This run uses the ASAP7 PDK with modified .lib files. The gates' delay, capacitance and power values were changed, so the results differ from those of the original ASAP7. The other PDK files (.lef, .gds, wire RC) are unchanged.

File: config.mk
export PLATFORM = asap7
export DESIGN_NAME = apb_info_completer
export DESIGN_NICKNAME = d
export VERILOG_FILES = /design/src/rtl/apb_info_pkg.sv /design/src/rtl/apb_info_regfile.sv /design/src/rtl/apb_info_completer.sv
export SDC_FILE = /design/constraint.sdc
export NUM_CORES = 1
export LEC_CHECK = 0
export ABC_AREA = 1
export BUFFER_PORTS_ARGS = -buffer_cell BUFx2_ASAP7_75t_R
export CORE_ASPECT_RATIO = 2
export CORE_MARGIN = 0.5
export CORE_UTILIZATION = 55
export CORNER = TC
export CTS_CLUSTER_DIAMETER = 25
export DETAILED_ROUTE_END_ITERATION = 8
export PLACE_DENSITY = 0.78
export SYNTH_ARGS = -nofsm -noshare
export SYNTH_HDL_FRONTEND = slang
export SYNTH_HIERARCHICAL = 1
export SYNTH_MINIMUM_KEEP_SIZE = 0
export SYNTH_SLANG_ARGS = --single-unit
export TC_NLDM_LIB_FILES = /design/modified/asap7sc7p5t_AO_RVT_TT_nldm_211120.lib /design/modified/asap7sc7p5t_INVBUF_RVT_TT_nldm_220122.lib /design/modified/asap7sc7p5t_OA_RVT_TT_nldm_211120.lib /design/modified/asap7sc7p5t_SIMPLE_RVT_TT_nldm_211120.lib /design/modified/asap7sc7p5t_SEQ_RVT_TT_nldm_220123.lib
File: constraint.sdc
# times in ps, capacitances in fF
create_clock -name PCLK -period 980 [get_ports PCLK]
set_input_delay 294 -clock PCLK [delete_from_list [all_inputs] [get_ports PCLK]]
set_output_delay 294 -clock PCLK [all_outputs]
set_load 5 [all_outputs]
File: src/rtl/apb_info_pkg.sv
// Shared types and address map for the APB info completer.
// Holds the FSM state type, register offsets and the access error rule.
package apb_info_pkg;

  localparam int WAIT_W = 4;

  typedef enum logic [1:0] {
    IDLE,
    SETUP,
    WAIT,
    ACCESS
  } state_t;

  localparam logic [31:0] ADDR_NUMBER  = 32'h0000_0000;
  localparam logic [31:0] ADDR_DATE    = 32'h0000_0004;
  localparam logic [31:0] ADDR_SURNAME = 32'h0000_0008;
  localparam logic [31:0] ADDR_NAME    = 32'h0000_000C;
  localparam logic [31:0] ADDR_CNT     = 32'h0000_0010;

  // Misaligned, out of range (incl. upper bits) or write to the RO counter.
  function automatic logic bad_access(
    input logic [31:0] addr,
    input logic        wr
  );
    return (addr[1:0] != 2'b00) ||
           (addr > ADDR_CNT) ||
           (wr && (addr == ADDR_CNT));
  endfunction

endpackage

File: src/rtl/apb_info_regfile.sv
// Info register storage, address/error decode and transfer counters.
// Updates happen only on a commit pulse from the bus FSM.
module apb_info_regfile
  import apb_info_pkg::*;
#(
  parameter logic [31:0] RST_NUMBER  = 32'h0,
  parameter logic [31:0] RST_DATE    = 32'h0,
  parameter logic [31:0] RST_SURNAME = 32'h0,
  parameter logic [31:0] RST_NAME    = 32'h0
) (
  input  logic        i_clk,
  input  logic        i_rst,
  input  logic        i_commit,
  input  logic        i_write,
  input  logic [31:0] i_addr,
  input  logic [31:0] i_wdata,
  output logic [31:0] o_rdata,
  output logic        o_err
);

  logic [31:0] r_info [4];
  logic [15:0] r_wr_cnt;
  logic [15:0] r_rd_cnt;
  logic [1:0]  w_idx;
  logic [31:0] w_rd;

  assign o_err = bad_access(i_addr, i_write);
  assign w_idx = i_addr[3:2];

  // Register writes and counter bumps on a successful transfer only.
  always_ff @(posedge i_clk or posedge i_rst) begin
    if (i_rst) begin
      r_info[0] <= RST_NUMBER;
      r_info[1] <= RST_DATE;
      r_info[2] <= RST_SURNAME;
      r_info[3] <= RST_NAME;
      r_wr_cnt  <= '0;
      r_rd_cnt  <= '0;
    end else if (i_commit && !o_err) begin
      if (i_write) begin
        r_info[w_idx] <= i_wdata;
        r_wr_cnt      <= r_wr_cnt + 16'd1;
      end else begin
        r_rd_cnt <= r_rd_cnt + 16'd1;
      end
    end
  end

  // Read mux; counter word shows the values before this read counts.
  always_comb begin
    w_rd = '0;
    case (i_addr)
      ADDR_NUMBER:  w_rd = r_info[0];
      ADDR_DATE:    w_rd = r_info[1];
      ADDR_SURNAME: w_rd = r_info[2];
      ADDR_NAME:    w_rd = r_info[3];
      ADDR_CNT:     w_rd = {r_rd_cnt, r_wr_cnt};
      default:      w_rd = '0;
    endcase
    o_rdata = (o_err || i_write) ? 32'h0 : w_rd;
  end

endmodule

File: src/rtl/apb_info_completer.sv
// APB completer for the info registers: bus FSM, wait-state counter
// and registered PREADY/PRDATA/PSLVERR driven on entry to ACCESS.
module apb_info_completer
  import apb_info_pkg::*;
#(
  parameter int unsigned WAIT_STATES = 1,
  parameter logic [31:0] RST_NUMBER  = 32'h0,
  parameter logic [31:0] RST_DATE    = 32'h0,
  parameter logic [31:0] RST_SURNAME = 32'h0,
  parameter logic [31:0] RST_NAME    = 32'h0
) (
  input  logic        PCLK,
  input  logic        PRESET,
  input  logic        PSEL,
  input  logic        PENABLE,
  input  logic        PWRITE,
  input  logic [31:0] PADDR,
  input  logic [31:0] PWDATA,
  output logic [31:0] PRDATA,
  output logic        PREADY,
  output logic        PSLVERR
);

  localparam logic [WAIT_W-1:0] WS = WAIT_W'(WAIT_STATES);

  state_t              r_state;
  state_t              w_next;
  logic [WAIT_W-1:0]   r_cnt;
  logic [WAIT_W-1:0]   w_cnt_nx;
  logic [31:0]         r_addr;
  logic [31:0]         r_wdata;
  logic                r_write;
  logic [31:0]         r_rdata;
  logic                r_ready;
  logic                r_slverr;
  logic                w_start;
  logic                w_commit;
  logic [31:0]         w_addr;
  logic [31:0]         w_wdata;
  logic                w_write;
  logic [31:0]         w_rf_rdata;
  logic                w_rf_err;

  // A setup phase is accepted from IDLE or straight after ACCESS.
  assign w_start = PSEL && !PENABLE &&
                   ((r_state == IDLE) || (r_state == ACCESS));

  // The first PENABLE cycle (SETUP) already counts as a wait cycle;
  // with no wait states the setup phase leads directly into ACCESS.
  always_comb begin
    w_next   = r_state;
    w_cnt_nx = r_cnt;
    unique case (r_state)
      IDLE, ACCESS: begin
        w_next = IDLE;
        if (w_start) begin
          w_cnt_nx = WS;
          w_next   = (WS == '0) ? ACCESS : SETUP;
        end
      end
      SETUP, WAIT: begin
        if (!PSEL) begin
          w_next   = IDLE;
          w_cnt_nx = '0;
        end else if (PENABLE) begin
          if (r_cnt <= WAIT_W'(1)) begin
            w_next   = ACCESS;
            w_cnt_nx = '0;
          end else begin
            w_next   = WAIT;
            w_cnt_nx = r_cnt - WAIT_W'(1);
          end
        end
      end
      default: w_next = IDLE;
    endcase
  end

  assign w_commit = (w_next == ACCESS);

  // With zero wait states the commit coincides with the setup edge.
  assign w_addr  = w_start ? PADDR  : r_addr;
  assign w_wdata = w_start ? PWDATA : r_wdata;
  assign w_write = w_start ? PWRITE : r_write;

  // FSM state and wait counter.
  always_ff @(posedge PCLK or posedge PRESET) begin
    if (PRESET) begin
      r_state <= IDLE;
      r_cnt   <= '0;
    end else begin
      r_state <= w_next;
      r_cnt   <= w_cnt_nx;
    end
  end

  // Transfer attributes are frozen at the setup phase.
  always_ff @(posedge PCLK or posedge PRESET) begin
    if (PRESET) begin
      r_addr  <= '0;
      r_wdata <= '0;
      r_write <= 1'b0;
    end else if (w_start) begin
      r_addr  <= PADDR;
      r_wdata <= PWDATA;
      r_write <= PWRITE;
    end
  end

  // Response outputs live for exactly the ACCESS cycle.
  always_ff @(posedge PCLK or posedge PRESET) begin
    if (PRESET) begin
      r_ready  <= 1'b0;
      r_rdata  <= '0;
      r_slverr <= 1'b0;
    end else begin
      r_ready  <= w_commit;
      r_rdata  <= w_commit ? w_rf_rdata : 32'h0;
      r_slverr <= w_commit && w_rf_err;
    end
  end

  assign PREADY  = r_ready;
  assign PRDATA  = r_rdata;
  assign PSLVERR = r_slverr;

  apb_info_regfile #(
    .RST_NUMBER  (RST_NUMBER),
    .RST_DATE    (RST_DATE),
    .RST_SURNAME (RST_SURNAME),
    .RST_NAME    (RST_NAME)
  ) u_regfile (
    .i_clk    (PCLK),
    .i_rst    (PRESET),
    .i_commit (w_commit),
    .i_write  (w_write),
    .i_addr   (w_addr),
    .i_wdata  (w_wdata),
    .o_rdata  (w_rf_rdata),
    .o_err    (w_rf_err)
  );

endmodule
File: asap7_excerpts/config.mk
# Excerpt of asap7/config.mk
# A value set with ?= is a default, which the design's own settings replace.
export DONT_USE_CELLS          = *x1p*_ASAP7* *xp*_ASAP7*
export DONT_USE_CELLS          += SDF* ICG*
export IO_PLACER_H             ?= M4
export IO_PLACER_V             ?= M5
export MIN_ROUTING_LAYER       ?= M2
export MIN_CLK_ROUTING_LAYER   ?= M4
export MAX_ROUTING_LAYER       ?= M7
File: asap7_excerpts/tech.lef
# Excerpt of asap7/lef/asap7_tech_1x_201209.lef
LAYER M2
  TYPE ROUTING ;
  DIRECTION HORIZONTAL ;
  WIDTH 0.018 ;
  PITCH 0.045 0.036 ;
END M2
LAYER M3
  TYPE ROUTING ;
  DIRECTION VERTICAL ;
  PITCH 0.036 ;
  WIDTH 0.018 ;
END M3
LAYER M4
  TYPE ROUTING ;
  DIRECTION HORIZONTAL ;
  PITCH 0.048 ;
  WIDTH 0.024 ;
END M4
LAYER M5
  TYPE ROUTING ;
  DIRECTION VERTICAL ;
  PITCH 0.048 ;
  WIDTH 0.024 ;
END M5
LAYER M6
  TYPE ROUTING ;
  DIRECTION HORIZONTAL ;
  PITCH 0.064 ;
  WIDTH 0.032 ;
END M6
LAYER M7
  TYPE ROUTING ;
  DIRECTION VERTICAL ;
  PITCH 0.064 ;
  WIDTH 0.032 ;
  TYPE ROUTING ;
  DIRECTION VERTICAL ;
END M7
# Excerpt of asap7/lef/asap7sc7p5t_28_R_1x_220121a.lef
SITE asap7sc7p5t
  CLASS CORE ;
  SIZE 0.054 BY 0.270 ;
END asap7sc7p5t
File: asap7_excerpts/setRC.tcl
# Excerpt of asap7/setRC.tcl
# Resistance in kohm and capacitance in fF, per um of wire. Final timing uses extracted values instead.
set_layer_rc -layer M2 -resistance 4.62311E-02 -capacitance 1.84542E-01
set_layer_rc -layer M3 -resistance 3.63251E-02 -capacitance 1.53955E-01
set_layer_rc -layer M4 -resistance 2.03083E-02 -capacitance 1.89434E-01
set_layer_rc -layer M5 -resistance 1.93005E-02 -capacitance 1.71593E-01
set_layer_rc -layer M6 -resistance 1.18619E-02 -capacitance 1.76146E-01
set_layer_rc -layer M7 -resistance 1.25311E-02 -capacitance 1.47030E-01
set_wire_rc -signal -resistance 3.23151E-02 -capacitance 1.73323E-01
set_wire_rc -clock -resistance 5.13971E-02 -capacitance 1.44549E-01
File: asap7_excerpts/modified/cells.lib
/* Modified .lib (not the original ASAP7 values) */
/* Excerpt of the modified library that the flow read. Cells: for some kinds of gate, the type with
   the most instances after synthesis of run 1. Some cells of the worst setup path after layout of
   run 1 are included. Some of that path's arcs have their delay table, with only the index points
   near the path's slews and loads. Further tables are examples, with their first few index points
   only. All files have the units and conditions of the first. Everything else is left out. */
/* /design/modified/asap7sc7p5t_INVBUF_RVT_TT_nldm_220122.lib (modified) */
library (asap7sc7p5t_INVBUF_RVT_TT_nldm_211120) {
  delay_model : table_lookup;
  capacitive_load_unit (1,ff);
  leakage_power_unit : "1pW";
  time_unit : "1ps";
  voltage_unit : "1V";
  nom_voltage : 0.7;
  lu_table_template (delay_template_7x7_x1) {
    variable_1 : input_net_transition;
    variable_2 : total_output_net_capacitance;
  }
  power_lut_template (power_template_7x7_x1) {
    variable_1 : input_transition_time;
    variable_2 : total_output_net_capacitance;
  }
  cell (BUFx24_ASAP7_75t_R) {
    area : 0.4374;
    pin (Y) {
      direction : output;
      function : "A";
      timing () {
        related_pin : "A";
        timing_sense : positive_unate;
        timing_type : combinational;
        cell_fall (delay_template_7x7_x1) {
          index_1 ("10, 20, 40");
          index_2 ("46.08, 92.16, 184.32");
          values ( \
            "50.2416, 63.1866, 87.2722", \
            "55.4619, 68.4797, 92.4769", \
            "66.073, 79.1077, 103.023" \
          );
        }
      }
    }
    pin (A) {
      direction : input;
      capacitance : 3.03184;
    }
  }
  cell (BUFx2_ASAP7_75t_R) {
    area : 0.0729;
    leakage_power () {
      value : 91.4054;
    }
    pin (Y) {
      direction : output;
      function : "A";
    }
    pin (A) {
      direction : input;
      capacitance : 0.68922;
    }
  }
  cell (INVx1_ASAP7_75t_R) {
    area : 0.04374;
    leakage_power () {
      value : 45.0197;
    }
    pin (Y) {
      direction : output;
      function : "!A";
      timing () {
        related_pin : "A";
        timing_sense : negative_unate;
        timing_type : combinational;
        cell_fall (delay_template_7x7_x1) {
          index_1 ("10, 20");
          index_2 ("1.44, 2.88");
          values ( \
            "11.4803, 16.7656", \
            "15.113, 20.7939" \
          );
        }
      }
      internal_power () {
        related_pin : "A";
        rise_power (power_template_7x7_x1) {
          index_1 ("5, 10, 20");
          index_2 ("0.72, 1.44");
          values ( \
            "0.0632195, 0.0648736", \
            "0.0604432, 0.0620038", \
            "0.0594698, 0.0604562" \
          );
        }
      }
    }
    pin (A) {
      direction : input;
      capacitance : 0.762511;
    }
  }
}
/* /design/modified/asap7sc7p5t_OA_RVT_TT_nldm_211120.lib (modified) */
library (asap7sc7p5t_OA_RVT_TT_nldm_211120) {
  lu_table_template (delay_template_7x7_x1) {
    variable_1 : input_net_transition;
    variable_2 : total_output_net_capacitance;
  }
  power_lut_template (power_template_7x7_x1) {
    variable_1 : input_transition_time;
    variable_2 : total_output_net_capacitance;
  }
  cell (OAI21x1_ASAP7_75t_R) {
    area : 0.11664;
    leakage_power () {
      value : 95.2578;
    }
    pin (Y) {
      direction : output;
      function : "(!A1 * !A2) + (!B)";
      timing () {
        related_pin : "A1";
        timing_sense : negative_unate;
        timing_type : combinational;
        cell_fall (delay_template_7x7_x1) {
          index_1 ("10, 20, 40");
          index_2 ("1.44, 2.88, 5.76, 11.52");
          values ( \
            "11.2781, 15.6015, 24.0967, 40.958", \
            "13.3873, 18.0044, 26.6102, 43.4967", \
            "16.5647, 22.0011, 31.402, 48.44" \
          );
        }
      }
      internal_power () {
        related_pin : "B";
        when : "(!A1 * A2)";
        rise_power (power_template_7x7_x1) {
          index_1 ("5, 10, 20");
          index_2 ("0.72, 1.44, 2.88");
          values ( \
            "0.258412, 0.261188, 0.265647", \
            "0.250885, 0.255912, 0.257739", \
            "0.247614, 0.249083, 0.254878" \
          );
        }
      }
    }
    pin (A1) {
      direction : input;
      capacitance : 0.978912;
    }
    pin (A2) {
      direction : input;
      capacitance : 0.838197;
    }
    pin (B) {
      direction : input;
      capacitance : 1.10061;
    }
  }
}
/* /design/modified/asap7sc7p5t_SIMPLE_RVT_TT_nldm_211120.lib (modified) */
library (asap7sc7p5t_SIMPLE_RVT_TT_nldm_211120) {
  lu_table_template (delay_template_7x7_x1) {
    variable_1 : input_net_transition;
    variable_2 : total_output_net_capacitance;
  }
  cell (AND2x2_ASAP7_75t_R) {
    area : 0.08748;
    pin (Y) {
      direction : output;
      function : "(A * B)";
      timing () {
        related_pin : "B";
        timing_sense : positive_unate;
        timing_type : combinational;
        cell_rise (delay_template_7x7_x1) {
          index_1 ("5, 10, 20, 40, 80");
          index_2 ("1.44, 2.88, 5.76");
          values ( \
            "21.1323, 25.0697, 31.9289", \
            "22.9358, 26.8657, 33.7005", \
            "26.2582, 30.1591, 37.0142", \
            "31.8123, 35.8086, 42.7426", \
            "39.1586, 43.1983, 50.1855" \
          );
        }
      }
    }
    pin (A) {
      direction : input;
      capacitance : 0.492993;
    }
    pin (B) {
      direction : input;
      capacitance : 0.536848;
    }
  }
  cell (AND3x1_ASAP7_75t_R) {
    area : 0.08748;
    leakage_power () {
      value : 66.5016;
    }
    pin (Y) {
      direction : output;
      function : "(A * B * C)";
    }
    pin (A) {
      direction : input;
      capacitance : 0.60155;
    }
    pin (B) {
      direction : input;
      capacitance : 0.564075;
    }
    pin (C) {
      direction : input;
      capacitance : 0.563336;
    }
  }
  cell (NAND2x1_ASAP7_75t_R) {
    area : 0.08748;
    leakage_power () {
      value : 39.2313;
    }
    pin (Y) {
      direction : output;
      function : "(!A) + (!B)";
      timing () {
        related_pin : "B";
        timing_sense : negative_unate;
        timing_type : combinational;
        cell_fall (delay_template_7x7_x1) {
          index_1 ("80, 160, 320");
          index_2 ("0.72, 1.44");
          values ( \
            "25.8894, 34.6484", \
            "31.2177, 43.1254", \
            "34.9965, 51.4379" \
          );
        }
      }
    }
    pin (A) {
      direction : input;
      capacitance : 1.14861;
    }
    pin (B) {
      direction : input;
      capacitance : 1.14878;
    }
  }
  cell (NOR2x1_ASAP7_75t_R) {
    area : 0.08748;
    leakage_power () {
      value : 46.7758;
    }
    pin (Y) {
      direction : output;
      function : "(!A * !B)";
      timing () {
        related_pin : "A";
        timing_sense : negative_unate;
        timing_type : combinational;
        cell_rise (delay_template_7x7_x1) {
          index_1 ("5, 10, 20, 40");
          index_2 ("0.72, 1.44");
          values ( \
            "14.9088, 19.4157", \
            "17.3242, 21.8666", \
            "21.159, 26.2137", \
            "26.2727, 32.3615" \
          );
        }
      }
    }
    pin (A) {
      direction : input;
      capacitance : 0.971319;
    }
    pin (B) {
      direction : input;
      capacitance : 0.986665;
    }
  }
  cell (OR2x2_ASAP7_75t_R) {
    area : 0.08748;
    leakage_power () {
      value : 115.643;
    }
    pin (Y) {
      direction : output;
      function : "(A) + (B)";
    }
    pin (A) {
      direction : input;
      capacitance : 0.613128;
    }
    pin (B) {
      direction : input;
      capacitance : 0.630124;
    }
  }
  cell (OR2x6_ASAP7_75t_R) {
    area : 0.17496;
    pin (Y) {
      direction : output;
      function : "(A) + (B)";
      timing () {
        related_pin : "B";
        timing_sense : positive_unate;
        timing_type : combinational;
        cell_fall (delay_template_7x7_x1) {
          index_1 ("20, 40, 80, 160");
          index_2 ("23.04, 46.08, 92.16");
          values ( \
            "53.6818, 69.8483, 100.598", \
            "59.6047, 75.8081, 106.486", \
            "69.2754, 85.6782, 116.416", \
            "83.0678, 99.7402, 130.764" \
          );
        }
      }
    }
    pin (A) {
      direction : input;
      capacitance : 1.23028;
    }
    pin (B) {
      direction : input;
      capacitance : 1.21353;
    }
  }
  cell (TIEHIx1_ASAP7_75t_R) {
    area : 0.04374;
    leakage_power () {
      value : 0.499795;
    }
    pin (H) {
      direction : output;
      function : "1";
    }
  }
  cell (XOR2x2_ASAP7_75t_R) {
    area : 0.16038;
    leakage_power () {
      value : 110.076;
    }
    pin (Y) {
      direction : output;
      function : "(A * !B) + (!A * B)";
      timing () {
        related_pin : "A";
        timing_sense : positive_unate;
        timing_type : combinational;
        when : "!B";
        cell_rise (delay_template_7x7_x1) {
          index_1 ("5, 10");
          index_2 ("1.44, 2.88");
          values ( \
            "21.9495, 25.672", \
            "23.0989, 26.8189" \
          );
        }
      }
    }
    pin (A) {
      direction : input;
      capacitance : 1.17867;
    }
    pin (B) {
      direction : input;
      capacitance : 1.2442;
    }
  }
}
/* /design/modified/asap7sc7p5t_SEQ_RVT_TT_nldm_220123.lib (modified) */
library (asap7sc7p5t_SEQ_RVT_TT_nldm_220123) {
  lu_table_template (delay_template_7x7) {
    variable_1 : input_net_transition;
    variable_2 : total_output_net_capacitance;
  }
  power_lut_template (passive_power_template_7x1) {
    variable_1 : input_transition_time;
  }
  cell (DFFASRHQNx1_ASAP7_75t_R) {
    area : 0.37908;
    leakage_power () {
      value : 207.76;
    }
    pin (QN) {
      direction : output;
      function : "IQN";
      timing () {
        related_pin : "CLK";
        timing_sense : non_unate;
        timing_type : rising_edge;
        cell_rise (delay_template_7x7) {
          index_1 ("5, 10, 20");
          index_2 ("0.72, 1.44, 2.88");
          values ( \
            "56.4146, 62.1199, 71.5018", \
            "58.3118, 64.0152, 73.4034", \
            "62.0027, 67.7251, 77.1033" \
          );
        }
      }
    }
    pin (CLK) {
      direction : input;
      capacitance : 0.592511;
      internal_power () {
        when : "(!D * !RESETN * !SETN * !QN)";
        rise_power (passive_power_template_7x1) {
          index_1 ("5, 10, 20");
          values ( \
            "0.160208, 0.158465, 0.155537" \
          );
        }
      }
    }
    pin (D) {
      direction : input;
      capacitance : 0.718949;
    }
    pin (RESETN) {
      direction : input;
      capacitance : 0.946931;
    }
    pin (SETN) {
      direction : input;
      capacitance : 1.3817;
    }
    ff (IQN,IQNN) {
      clear : "!SETN";
      clocked_on : "CLK";
      next_state : "!D";
      preset : "!RESETN";
    }
  }
}
(results with the modified .lib)
The excerpt's cells in the synthesized netlist of run 1
Cells by type
  OAI21x1: count 386, total area 45.023 µm²
  INVx1: count 282, total area 12.335 µm²
  DFFASRHQNx1: count 265, total area 100.456 µm²
  AND3x1: count 136, total area 11.897 µm²
  NAND2x1: count 72, total area 6.299 µm²
  BUFx2: count 60, total area 4.374 µm²
  NOR2x1: count 58, total area 5.074 µm²
  XOR2x2: count 31, total area 4.972 µm²
  AND2x2: count 21, total area 1.837 µm²
  OR2x2: count 7, total area 0.612 µm²
  OR2x6: count 4, total area 0.700 µm²
  TIEHIx1: count 2, total area 0.087 µm²
  types not in the excerpt (13): count 145, total area 17.583 µm²
  all cells: count 1469, total area 211.250 µm²

Slew, load and delay along the final worst setup path of run 1
Loads are pin plus wire capacitance. Wire resistance can move a delay away from a plain table lookup.
Launch
  path kind: input -> register
  input arrival: 294.0 ps
Arcs
  BUFx2: timing arc A->Y, transitions rise->rise, wire delay to the input 0.1 ps, input transition 0.2 ps, fanout 2, load 2.00 fF, cell delay 24.1 ps
  INVx1: timing arc A->Y, transitions rise->fall, wire delay to the input 0.4 ps, input transition 19.2 ps, fanout 3, load 2.86 fF, cell delay 20.3 ps
  AND2x2: timing arc B->Y, transitions fall->fall, wire delay to the input 0.2 ps, input transition 26.5 ps, fanout 2, load 3.58 fF, cell delay 33.6 ps
  NAND2x2: timing arc A->Y, transitions fall->rise, wire delay to the input 0.3 ps, input transition 19.4 ps, fanout 3, load 4.51 fF, cell delay 35.0 ps
  BUFx3: timing arc A->Y, transitions rise->rise, wire delay to the input 0.6 ps, input transition 45.4 ps, fanout 22, load 20.16 fF, cell delay 73.2 ps
  NAND2x1: timing arc B->Y, transitions rise->fall, wire delay to the input 6.9 ps, input transition 100.6 ps, fanout 1, load 0.62 fF, cell delay 25.9 ps
  OA21x2: timing arc B->Y, transitions fall->fall, wire delay to the input 0.0 ps, input transition 35.2 ps, fanout 2, load 1.99 fF, cell delay 28.9 ps
  NOR2x1: timing arc A->Y, transitions fall->rise, wire delay to the input 0.1 ps, input transition 15.9 ps, fanout 1, load 0.89 fF, cell delay 20.7 ps
  AND2x2: timing arc B->Y, transitions rise->rise, wire delay to the input 0.1 ps, input transition 22.3 ps, fanout 1, load 0.80 fF, cell delay 25.1 ps
  AND2x2: timing arc B->Y, transitions rise->rise, wire delay to the input 0.1 ps, input transition 9.9 ps, fanout 1, load 0.61 fF, cell delay 20.6 ps
  AND2x2: timing arc A->Y, transitions rise->rise, wire delay to the input 0.1 ps, input transition 8.9 ps, fanout 8, load 6.73 fF, cell delay 34.5 ps
  AND3x2: timing arc A->Y, transitions rise->rise, wire delay to the input 1.8 ps, input transition 39.7 ps, fanout 4, load 4.07 fF, cell delay 47.6 ps
  OAI21x1: timing arc A1->Y, transitions rise->fall, wire delay to the input 0.3 ps, input transition 29.4 ps, fanout 2, load 4.75 fF, cell delay 25.6 ps
  BUFx24: timing arc A->Y, transitions fall->fall, wire delay to the input 0.3 ps, input transition 37.4 ps, fanout 60, load 62.27 fF, cell delay 58.7 ps
  OR2x6: timing arc B->Y, transitions fall->fall, wire delay to the input 8.2 ps, input transition 56.0 ps, fanout 32, load 39.11 fF, cell delay 66.5 ps
  OAI21x1: timing arc A2->Y, transitions fall->rise, wire delay to the input 20.7 ps, input transition 97.3 ps, fanout 1, load 0.95 fF, cell delay 26.7 ps
End of the path
  data arrival time: 901.3 ps
  data required time: 1084.9 ps
  slack: 183.6 ps

(results with the modified .lib)
==> results of run 1 <==
==> layout by cell type, fill, tap and decap left out <==
cell	synthesis	layout
AND2x4	3	3
NAND2x1	72	72
BUFx6f	13	9
OAI21x1	386	386
OR2x6	4	4
INVx1	282	275
INVx2	0	5
NAND2x2	2	2
OA21x2	67	67
AND2x2	21	21
BUFx8	0	7
TIEHIx1	2	265
AND3x1	136	136
BUFx16f	0	10
BUFx3	12	21
DFFASRHQNx1	265	265
BUFx2	60	102
AND4x1	1	1
BUFx24	0	1
AND3x2	1	1
INVx3	0	1
BUFx10	0	1
OAI22x1	32	32
XOR2x2	31	31
NOR2x2	2	2
OR2x2	7	7
AND3x4	1	1
NOR2x1	58	58
XNOR2x2	3	3
INVx4	0	2
==> kinds of logic after synthesis <==
kind of cell,after synthesis,share of synthesized area (%)
AOI/OAI and AO/OA,485,26.76
xor gates and xnor gates,34,2.581
buffers and inverters,375,9.883
DFF,265,47.55
other,2,0.04141
and+or+nand+nor,308,13.18
==> routing by layer <==
layer	track usage, %	vias to the layer above
M1	-	5060
M2	26.24	7723
M3	28.13	894
M4	1.378	86
M5	1.806	0
M6	0	0
M7	0	-
==> power groups by stage <==
stage | Sequential [W] | Combinational, W | Clock (W)
final | 0.000184 | 0.000274 | 0.000184
after global routing | 0.000185 | 0.000288 | 0.000193
after CTS | 0.000184 | 0.000274 | 0.000184
after detailed placement | 0.000188 | 0.000273 | 0
after global placement | 0.000188 | 0.000271 | 0
after floorplan | 0.000187 | 0.000236 | 0
==> metrics by stage <==
stage | total power (W) | instance area, µm² | setup slack (ps)
2_1_floorplan | 0.0004225 | 222.8 | 52.74
3_3_place_gp | 0.0004589 | 231.3 | 72.94
3_5_place_dp | 0.0004616 | 231.3 | 65.10
4_1_cts | 0.0006425 | 236.1 | 199.3
5_1_grt | 0.0006659 | 236.1 | 158.0
6_report | 0.0006411 | 236.1 | 183.6
==> flip-flops by register name, summed over array words and instances, names as in the netlist, 2 cells and up <==
| name | cells |
|---|---|
| PRDATA | 32 |
| r_cnt | 4 |
| u_regfile/r_info | 128 |
| r_addr | 32 |
| u_regfile/r_rd_cnt | 16 |
| u_regfile/r_wr_cnt | 16 |
| r_wdata | 32 |
| r_state | 2 |
==> final timing paths <==
path / end / cells after the start / slack [ps] / from
max: u_regfile/r_info[111]$_DFFE_PP0P_ / 16 / 184 / PENABLE
min: u_regfile/r_info[43]$_DFFE_PP0P_ / 3 / 71 / u_regfile/r_info[43]$_DFFE_PP0P_
max reg2reg: u_regfile/r_info[111]$_DFFE_PP0P_ / 14 / 295 / r_state[0]$_DFF_PP0_
min reg2reg: u_regfile/r_info[43]$_DFFE_PP0P_ / 3 / 71 / u_regfile/r_info[43]$_DFFE_PP0P_
max in group asynchronous: r_cnt[0]$_DFFE_PP0P_ / 3 / 539 / PRESET
min in group asynchronous: u_regfile/r_info[125]$_DFFE_PP0P_ / 2 / 210 / PRESET
==> cell type report <==
class                   instances  area (µm²)
fillers                      2006       143.2
flip-flops and latches        265       100.5
multi-input cells             827       89.83
inverters                     282       12.50
tie cells                     265       11.59
repair buffers                133       11.02
well taps                     204       5.949
clock buffers                  18       4.636
clock inverters                 1     0.07290
==> worst register-to-register path, stage delays in order, from the launching register on <==
cell,delay [ps]
DFFASRHQNx1,90
XNOR2x2,47
NAND2x2,30
BUFx3,74
NAND2x1,33
OA21x2,29
NOR2x1,21
AND2x2,25
AND2x2,21
AND2x2,35
AND3x2,49
OAI21x1,26
BUFx24,59
OR2x6,75
OAI21x1,47
==> summary.md, run 1 <==
| Metric | Value |
|---|---|
| Outcome | completed |
| Top FF cell, synth | DFFASRHQNx1 |
| Global-route wire length before repair | 6630 µm |
| Max-cap violations | 0 |
| WP data arrival | 901 ps |
| Fmax achieved | 1256 MHz |
| CTS Hold Buffers Added | 0 |
| Clock group share of total power | between 20 and 30% |
| Synth top cells by count | 386 x OAI21x1, 282 x INVx1, 265 x DFFASRHQNx1 |
| Pwr dens | roughly 2700 nW/µm² |
| Number of global-route vias before repair | around 13000 |
| Wl on M2 | 1348 µm |
| Dpl hpwl | roughly 2800 µm |
| CP dominant cell by count | AND2x2 |
| Gr usage total | 11.94% |
| Post-synth ARST share | 100.0% |
| Drt first-iter violations | approximately 330 |
| Leakage Power | 117.3 nW |
| Critical Path Sink Type | flop |
| Routed via count | 13763 |
| WL final | between 4000 and 5000 µm |
| DR WL M3 | roughly 2400 µm |
| Worst skew pair latency | 134 ps |
| NetSw | about 0.00036 W |
| Most numerous cell in the Yosys netlist | OAI21x1 |
| Slew Limit Headroom | 22.69% |
| Gpl congestion | roughly 0.56 |
| Internal power | 0.0002848 W |
| Crit path max-delay cell type | BUFx3 |
| Top cells by area, synth | DFFASRHQNx1 48%, OAI21x1 21%, INVx1 5.8%, AND3x1 5.6%, OA21x2 3.2% |
| Ys Warns | 33 |
| Pin count of the biggest net entering global routing | 76 |
| Fin crit share | about four fifths |
| Switching share of power | around 56% |
| Vias per cell | between 6 and 7 |
| CTS resizes | 0 |
| Type of the worst setup path | in2reg |
| Rows | about 100 |
| Post-layout min period | around 800 ps |
| CTS tree | built |
| Netlist cell types | 25 |
| Post-CTS Setup Bufs | 0 |
| Core area | between 300 and 400 µm² |
| Worst min path class | reg2reg |
| CP Max Fanout | 60 |
| Comb power frac | a little over two fifths |
| Starting Density | between 50% and 60% |
| Max Buffers Root-to-Sink | 3 |
| Routed wl M4 | between 300 and 400 µm |
| Sequential fraction of the synthesis area | 47.55% |
| CP top delay family | simple AND/OR/NAND/NOR gates |
| H-tree Lvls | 1 |
| Num CTS Buffers | 13 |
| Cells after DPL | 1976 |
| Die ar. | 426.7 µm² |
| # port buffers | 102 |
| Sequential share of power | approximately 29% |
| Mean post-synth cell area | around 0.14 µm² |
| Final #Nets | about 1900 |
| Setup Viol. Count Final | 0 |
| Worst Path Required | roughly 1100 ps |
| Setup TNS | 0 ps |
| Unrepaired setup endpoints after global routing | no |
| Worst VDD drop | approximately 1.9 mV |
| Core Util, Final | between 60% and 70% |
| CP bufs+invs | 4 |
| Share of layout cells above drive strength 1 | between 10% and 20% |
| DRC Markers | 0 |
| Syn-to-layout area delta | 11.74% |
| Clock sink count | between 200 and 300 |
| Post-synth top area cell | DFFASRHQNx1 |
| Post-Route Skew | 13.15 ps |
| Clk slew on worst S/H paths | roughly 37 ps |
| Antenna cell count | 0 |
| Drt first pass iters | 4 |
| Overflow after GRT | 0 |
| Synth top area share | 47.55% |
| DRT antenna net count | 0 |
| Largest stage delay, worst path | 73 ps |
| CTS Root Cell | BUFx8 |
| Least-Margin Pin Slew | 247.4 ps |
| Max-slew violations | 0 |
| Non-filler cells, final | about 2000 |
| Synth Instances | approximately 1500 |
| Critical path, cell by cell | BUFx2 > INVx1 > AND2x2 > NAND2x2 > BUFx3 > NAND2x1 > OA21x2 > NOR2x1 > AND2x2 > AND2x2 > AND2x2 > AND3x2 > OAI21x1 > BUFx24 > OR2x6 > OAI21x1 |
| Num ports | roughly 100 |
| Chip Height | between 20 and 30 µm |
| Startpoint types | primary input |
| Max Used Layer | M5 |
| Hold Vio Cnt, Final | 0 |
| Seq cells post-synth | between 200 and 300 |
| Drt wl/cell | between 2 and 2.5 µm |
| Hold WS | just over 70 ps |
| Die outline width | 14.86 µm |
| Cell Area, Synth | ~210 µm² |
Power figures use the tool's default switching activity.
==> run 2, diff against run 1 <==
- clock period: 980 -> 805 ps (I/O delays scaled with it)
(results with the modified .lib)
==> run 2 against run 1 <==
Net effect:
- routed wire length is 0.65% higher
- non-clock buffer count rose by 25
- combinational power up 23%
- clock power rose by 26%
- largest cell class unchanged
- flip-flop and latch count did not move
==> summary.md, run 2 (synthesis gave the netlist of run 1 again) <==
| Metric | Value |
|---|---|
| Most frequent cells in the layout | 386 x OAI21x1, 275 x INVx1, 265 x DFFASRHQNx1, 265 x TIEHIx1, 136 x AND3x1 |
| Core area | roughly 380 µm² |
| Die ar. | about 430 µm² |
| Critical Path Sink Type | flop |
| Global-route wire length before repair | 6650 µm |
| CP bufs+invs | 5 |
| Drt first-iter violations | about 240 |
| CTS resizes | 0 |
| Outcome | completed |
| Slew Limit Headroom | about 22% |
| Worst min path class | reg2reg |
| Internal power | 0.0003553 W |
| Critical path, cell by cell | BUFx2 > INVx1 > AND2x2 > NAND2x2 > BUFx6f > NAND2x1 > OA21x2 > NOR2x2 > AND2x4 > AND2x4 > AND2x4 > AND3x4 > OAI21x1 > BUFx6f > BUFx3 > OAI21x1 > OAI21x1 |
| Startpoint types | primary input |
| Gpl congestion | ~0.57 |
| Num ports | 103 |
| # port buffers | approximately 100 |
| FILL cells | 1942 |
| Setup TNS | 0 ps |
| Wl on M2 | approximately 1400 µm |
| CTS tree | built |
| Setup Viol. Count Final | 0 |
| Share of layout cells above drive strength 1 | around 18% |
| Num CTS Buffers | 13 |
| Clk slew on worst S/H paths | between 30 and 40 ps |
| Switching share of power | between 50% and 60% |
| Max-cap violations | 0 |
| Worst R2R End | u_regfile/r_info[20]$_DFFE_PP0P_ |
| Most common cell after layout, fill and taps aside | OAI21x1 |
| Vias per cell | 6.872 |
| Worst Path Required | 909 ps |
| Clock sink count | ~270 |
| Least-Margin Pin Slew | 248.4 ps |
| Number of global-route vias before repair | 12573 |
| CTS Hold Buffers Added | 0 |
| Pin count of the biggest net entering global routing | 64 |
| CTS Root Cell | BUFx8 |
| Type of the worst setup path | in2reg |
| Routed wl M4 | slightly below 400 µm |
| Area of the multi-input gates | roughly 90 µm² |
| Hold WS | around 71 ps |
| CP top delay family | simple AND/OR/NAND/NOR gates |
| R2R Path Start | r_state[0]$_DFF_PP0_ |
| Drt wl/cell | 2.069 µm |
| R2R cell count | 14 |
| Largest stage delay, worst path | about 64 ps |
| Max Buffers Root-to-Sink | 3 |
| CP Max Fanout | 27 |
| Final #Nets | about 1900 |
| Post-CTS Setup Bufs | 0 |
| Worst skew pair latency | between 100 and 150 ps |
| Max reg flops | 128 |
| Dpl hpwl | approximately 2900 µm |
| Sequential share of power | between 20% and 30% |
| WP data arrival | 785 ps |
| WL final | 4184 µm |
| Crit path max-delay cell type | BUFx3 |
| Die outline width | 14.86 µm |
| Post-layout min period | 680.9 ps |
| DRT antenna net count | 0 |
| Fmax achieved | 1469 MHz |
| Post-Route Skew | ~13 ps |
| Overflow after GRT | 0 |
| Starting Density | between 50% and 60% |
| Register area | around 100 µm² |
| Critical Path Stages | 17 |
| NetSw | between 0.0004 and 0.0005 W |
| Comb power frac | between 40% and 50% |
| Rows | slightly above 100 |
| Antenna cell count | 0 |
| Unrepaired setup endpoints after global routing | no |
| CP endpoint | u_regfile/r_info[3]$_DFFE_PP0P_ |
| Drt first pass iters | 4 |
| Max-slew violations | 0 |
| Hold Vio Cnt, Final | 0 |
| Reg2reg setup slack | 175 ps |
| Clock group share of total power | about 29% |
| Pwr dens | between 3000 and 4000 nW/µm² |
| CP Launch Point | PENABLE |
| Gr usage total | between 10% and 20% |
| Leakage Power | between 100 and 150 nW |
| DR WL M3 | about 2300 µm |
| Routed via count | roughly 14000 |
| Largest Register | u_regfile/r_info |
| Syn-to-layout area delta | 13.54% |
| Chip Height | about 29 µm |
| Worst VDD drop | 1.985 mV |
| Fin crit share | 84.58% |
| DRC Markers | 0 |
| H-tree Lvls | 1 |
[run 2: changes by cell type in the layout (fill, tap and decap cells not counted)]
cell / change
BUFx6f: +20
BUFx3: +5
BUFx10: +1
BUFx16f: +1
BUFx8: -1
INVx3: +1
INVx4: -1
INVx6: +1
[run 2: stage by stage]
step	worst slack [ps]	power [W]	util, %	std cells	instance area, µm²
5_1_grt	114.4	0.0008222	63.25	2022	239.9
2_1_floorplan	15.15	0.0005143	-	1732	222.8
6_report	124.1	0.0007925	63.25	2022	239.9
3_3_place_gp	4.071	0.0005625	61.90	2001	234.7
4_1_cts	135.8	0.0007941	63.25	2022	239.9
3_5_place_dp	0.9210	0.0005650	61.90	2001	234.7
[run 2: metal layers]
metal	vias to the layer above	share of wire (%)	global-route usage [%]
M4	75	9.5	1.469
M3	826	55	26.64
M1	5112	-	-
M7	-	0	0
M2	7882	34	28.07
M5	0	1.9	1.918
M6	0	0	0
[run 2: worst min path at each step]
stage               slack [ps]                                to  cells after the start                        startpoint
detailed placement          74  u_regfile/r_info[42]$_DFFE_PP0P_                      3  u_regfile/r_info[42]$_DFFE_PP0P_
global placement            73  u_regfile/r_info[63]$_DFFE_PP0P_                      3  u_regfile/r_info[63]$_DFFE_PP0P_
finish                      71  u_regfile/r_info[42]$_DFFE_PP0P_                      3  u_regfile/r_info[42]$_DFFE_PP0P_
CTS                         72  u_regfile/r_info[45]$_DFFE_PP0P_                      3  u_regfile/r_info[45]$_DFFE_PP0P_
global route                73  u_regfile/r_info[46]$_DFFE_PP0P_                      3  u_regfile/r_info[46]$_DFFE_PP0P_
floorplan                   72  u_regfile/r_info[32]$_DFFE_PP0P_                      3  u_regfile/r_info[32]$_DFFE_PP0P_
[run 2: layout make-up]
| cell class | instances | area share, % |
|---|---|---|
| sequential | 265 | 41.88 |
| multi-input combinational | 827 | 37.45 |
| timing repair buffer | 158 | 5.994 |
| inverter | 282 | 5.222 |
| tie | 265 | 4.833 |
| tap | 204 | 2.480 |
| clock buffer | 19 | 2.079 |
| clock inverter | 2 | 0.06079 |
[run 2: power groups by stage]
stage               clock network [W]  logic, W  registers, W
global route                 0.000242  0.000354      0.000226
global placement                    0  0.000334      0.000229
floorplan                           0  0.000287      0.000227
detailed placement                  0  0.000336      0.000229
finish                       0.000231  0.000338      0.000224
CTS                          0.000233  0.000337      0.000224
[run 2: worst min-delay path: cells and delay by family (launching register included)]
| kind | cells | cell delay (ps) |
|---|---|---|
| buffers and inverters | 1 | 14 |
| flip-flops | 1 | 63 |
| AO/OA/AOI/OAI | 2 | 16 |
==> run 3, diff against run 2 <==
- clock period: 805 -> 660 ps (I/O delays scaled with it)
(results with the modified .lib)
==> run 3 against run 2 <==
Net effect:
- flip-flop and latch count did not move
- global-route usage is 0.26 points lower
- setup slack worse by 110 ps
- final area grew 1.0%
- clock power rose by 20%
- critical endpoint is now u_regfile/r_info[114]$_DFFE_PP0P_
- combinational power up 27%
- first-iteration DRC count rose by 35%
- register-to-register slack worse by 140 ps
- final cell count rose by 0.69%
- clock skew down 0.97 ps
- utilization grew 0.66 points
==> summary.md, run 3 (synthesis gave the netlist of run 1 again) <==
| Metric | Value |
|---|---|
| Routed wl M4 | around 380 µm |
| Hold Vio Cnt, Final | 0 |
| Largest Register | u_regfile/r_info |
| Routed via count | 13794 |
| Least-Margin Pin Slew | ~270 ps |
| Non-filler cells, final | approximately 2000 |
| Dpl hpwl | 2784 µm |
| Clk slew on worst S/H paths | ~31 ps |
| Critical Path Sink Type | flop |
| Worst setup slack after placement | -105.4 ps |
| Gpl congestion | ~0.57 |
| Post-CTS Setup Bufs | 0 |
| R2R cell count | 15 |
| Max reg flops | 128 |
| Setup Viol. Count Final | 0 |
| Pwr dens | roughly 4100 nW/µm² |
| Cells after DPL | approximately 2000 |
| DRC Markers | 0 |
| Hold WS | roughly 71 ps |
| Leakage Power | around 130 nW |
| Startpoint types | primary input |
| Wl on M2 | about 1400 µm |
| Drt wl/cell | between 1.5 and 2 µm |
| Most frequent cells in the layout | 386 x OAI21x1, 274 x INVx1, 265 x DFFASRHQNx1, 265 x TIEHIx1, 136 x AND3x1 |
| Largest stage delay, worst path | ~61 ps |
| Hold Path Cell Cnt | 3 |
| Reg2reg setup slack | ~32 ps |
| CTS Hold Buffers Added | 0 |
| # port buffers | between 100 and 150 |
| Overflow after GRT | 0 |
| CTS resizes | 0 |
| H-tree Lvls | 1 |
| PnR worst setup slack | about 16 ps |
| Core area | ~380 µm² |
| Fmax achieved | approximately 1600 MHz |
| Critical path, cell by cell | BUFx2 > INVx11 > AND2x4 > NAND2x2 > BUFx6f > NAND2x1 > OA21x2 > NOR2x1 > AND2x2 > AND2x2 > AND2x4 > AND3x4 > OAI21x1 > BUFx6f > BUFx24 > OAI21x1 > OAI21x1 |
| DR WL M3 | 2212 µm |
| Core Util, Final | between 60% and 70% |
| CP dominant cell by count | OAI21x1 |
| Worst VDD drop | 3.544 mV |
| Hold path start | u_regfile/r_info[35]$_DFFE_PP0P_ |
| Gr usage total | roughly an eighth |
| Worst R2R End | u_regfile/r_info[114]$_DFFE_PP0P_ |
| Num CTS Buffers | 13 |
| CP bufs+invs | 5 |
| Global-route wire length before repair | roughly 6600 µm |
| Max-slew violations | 0 |
| Pin count of the biggest net entering global routing | between 90 and 100 |
| Worst skew pair latency | around 130 ps |
| Chip Height | about 29 µm |
| Setup TNS | 0 ps |
| Num ports | 103 |
| Most common cell after layout, fill and taps aside | OAI21x1 |
| Fin crit share | 97.56% |
| CP Max Fanout | 38 |
| Post-layout min period | 643.9 ps |
| Outcome | completed |
| DRT antenna net count | 0 |
| Unrepaired setup endpoints after global routing | no |
| Share of layout cells above drive strength 1 | between 10% and 20% |
| Die ar. | roughly 430 µm² |
| Worst min path class | reg2reg |
| Antenna cell count | 0 |
| Post-Route Skew | 11.86 ps |
| CTS tree | built |
| CP top delay family | buffers and inverters |
| Die outline width | roughly 15 µm |
| Slew Limit Headroom | ~16% |
| Drt first-iter violations | between 300 and 400 |
| Syn-to-layout area delta | 14.73% |
| Drt first pass iters | 4 |
| Type of the worst setup path | in2reg |
| Starting Density | a little under three fifths |
| CTS Root Cell | BUFx8 |
| WP data arrival | around 750 ps |
| Hold EP | u_regfile/r_info[35]$_DFFE_PP0P_ |
| Worst Path Required | 763 ps |
| Vias per cell | about 6.8 |
| Max Buffers Root-to-Sink | 3 |
| WL final | roughly 4000 µm |
| Clock sink count | between 200 and 300 |
| Number of global-route vias before repair | between 10000 and 15000 |
| R2R Path Start | r_state[0]$_DFF_PP0_ |
| Final #Nets | between 1500 and 2000 |
| Max-cap violations | 0 |
| Crit path max-delay cell type | BUFx24 |
| Rows | roughly 100 |
==> run 3: cell types whose count changed in the layout (fill, tap and decap cells not counted), sizes merged <==
cell and change:
INV -1, BUF +14, CKINVDC +1
==> run 3: worst max-delay path by stage <==
stage | startpoint | to | slack [ps] | depth (start not counted)
floorplan | PENABLE | u_regfile/r_info[91]$_DFFE_PP0P_ | -42 | 18
global placement | PENABLE | u_regfile/r_info[22]$_DFFE_PP0P_ | -102 | 17
detailed placement | PENABLE | u_regfile/r_info[117]$_DFFE_PP0P_ | -105 | 17
CTS | PENABLE | u_regfile/r_info[114]$_DFFE_PP0P_ | 30 | 17
global route | PENABLE | u_regfile/r_info[20]$_DFFE_PP0P_ | 2 | 17
finish | PENABLE | u_regfile/r_info[114]$_DFFE_PP0P_ | 16 | 17
==> run 3: metrics by stage <==
step	power [W]	area, µm²
3_5_place_dp	0.0007098	237.2
2_1_floorplan	0.0006382	227.1
4_1_cts	0.0009856	242.4
6_report	0.0009820	242.4
3_3_place_gp	0.0007062	237.2
5_1_grt	0.001021	242.4
==> run 3: area by class of cell <==
cell class | instances | area (µm²)
inverter | 282 | 12.67
clock buffer | 19 | 4.724
clock inverter | 2 | 0.3937
fill | 1943 | 136.9
timing repair buffer | 172 | 16.01
multi-input combinational | 827 | 90.57
tap | 204 | 5.949
tie | 265 | 11.59
sequential | 265 | 100.5
==> run 3: routing by layer <==
layer,global-route usage (%),up-vias,share of wire (%)
M7,0,-,0
M1,-,5140,-
M3,26.16,800,55
M4,1.460,78,9.4
M5,2.040,0,2.0
M2,27.22,7776,34
M6,0,0,0
==> run 3: where the power goes <==
group	switching, W	internal, W
sequential	0.0000357	0.000240
combinational	0.000319	0.000109
clock	0.000189	0.0000887
==> run 3: worst min-delay path, delay by kind of cell (launching register included) <==
kind                   cells  cell delay, ps
flip-flops                 1              63
AO/OA/AOI/OAI              2              16
buffers and inverters      1              13
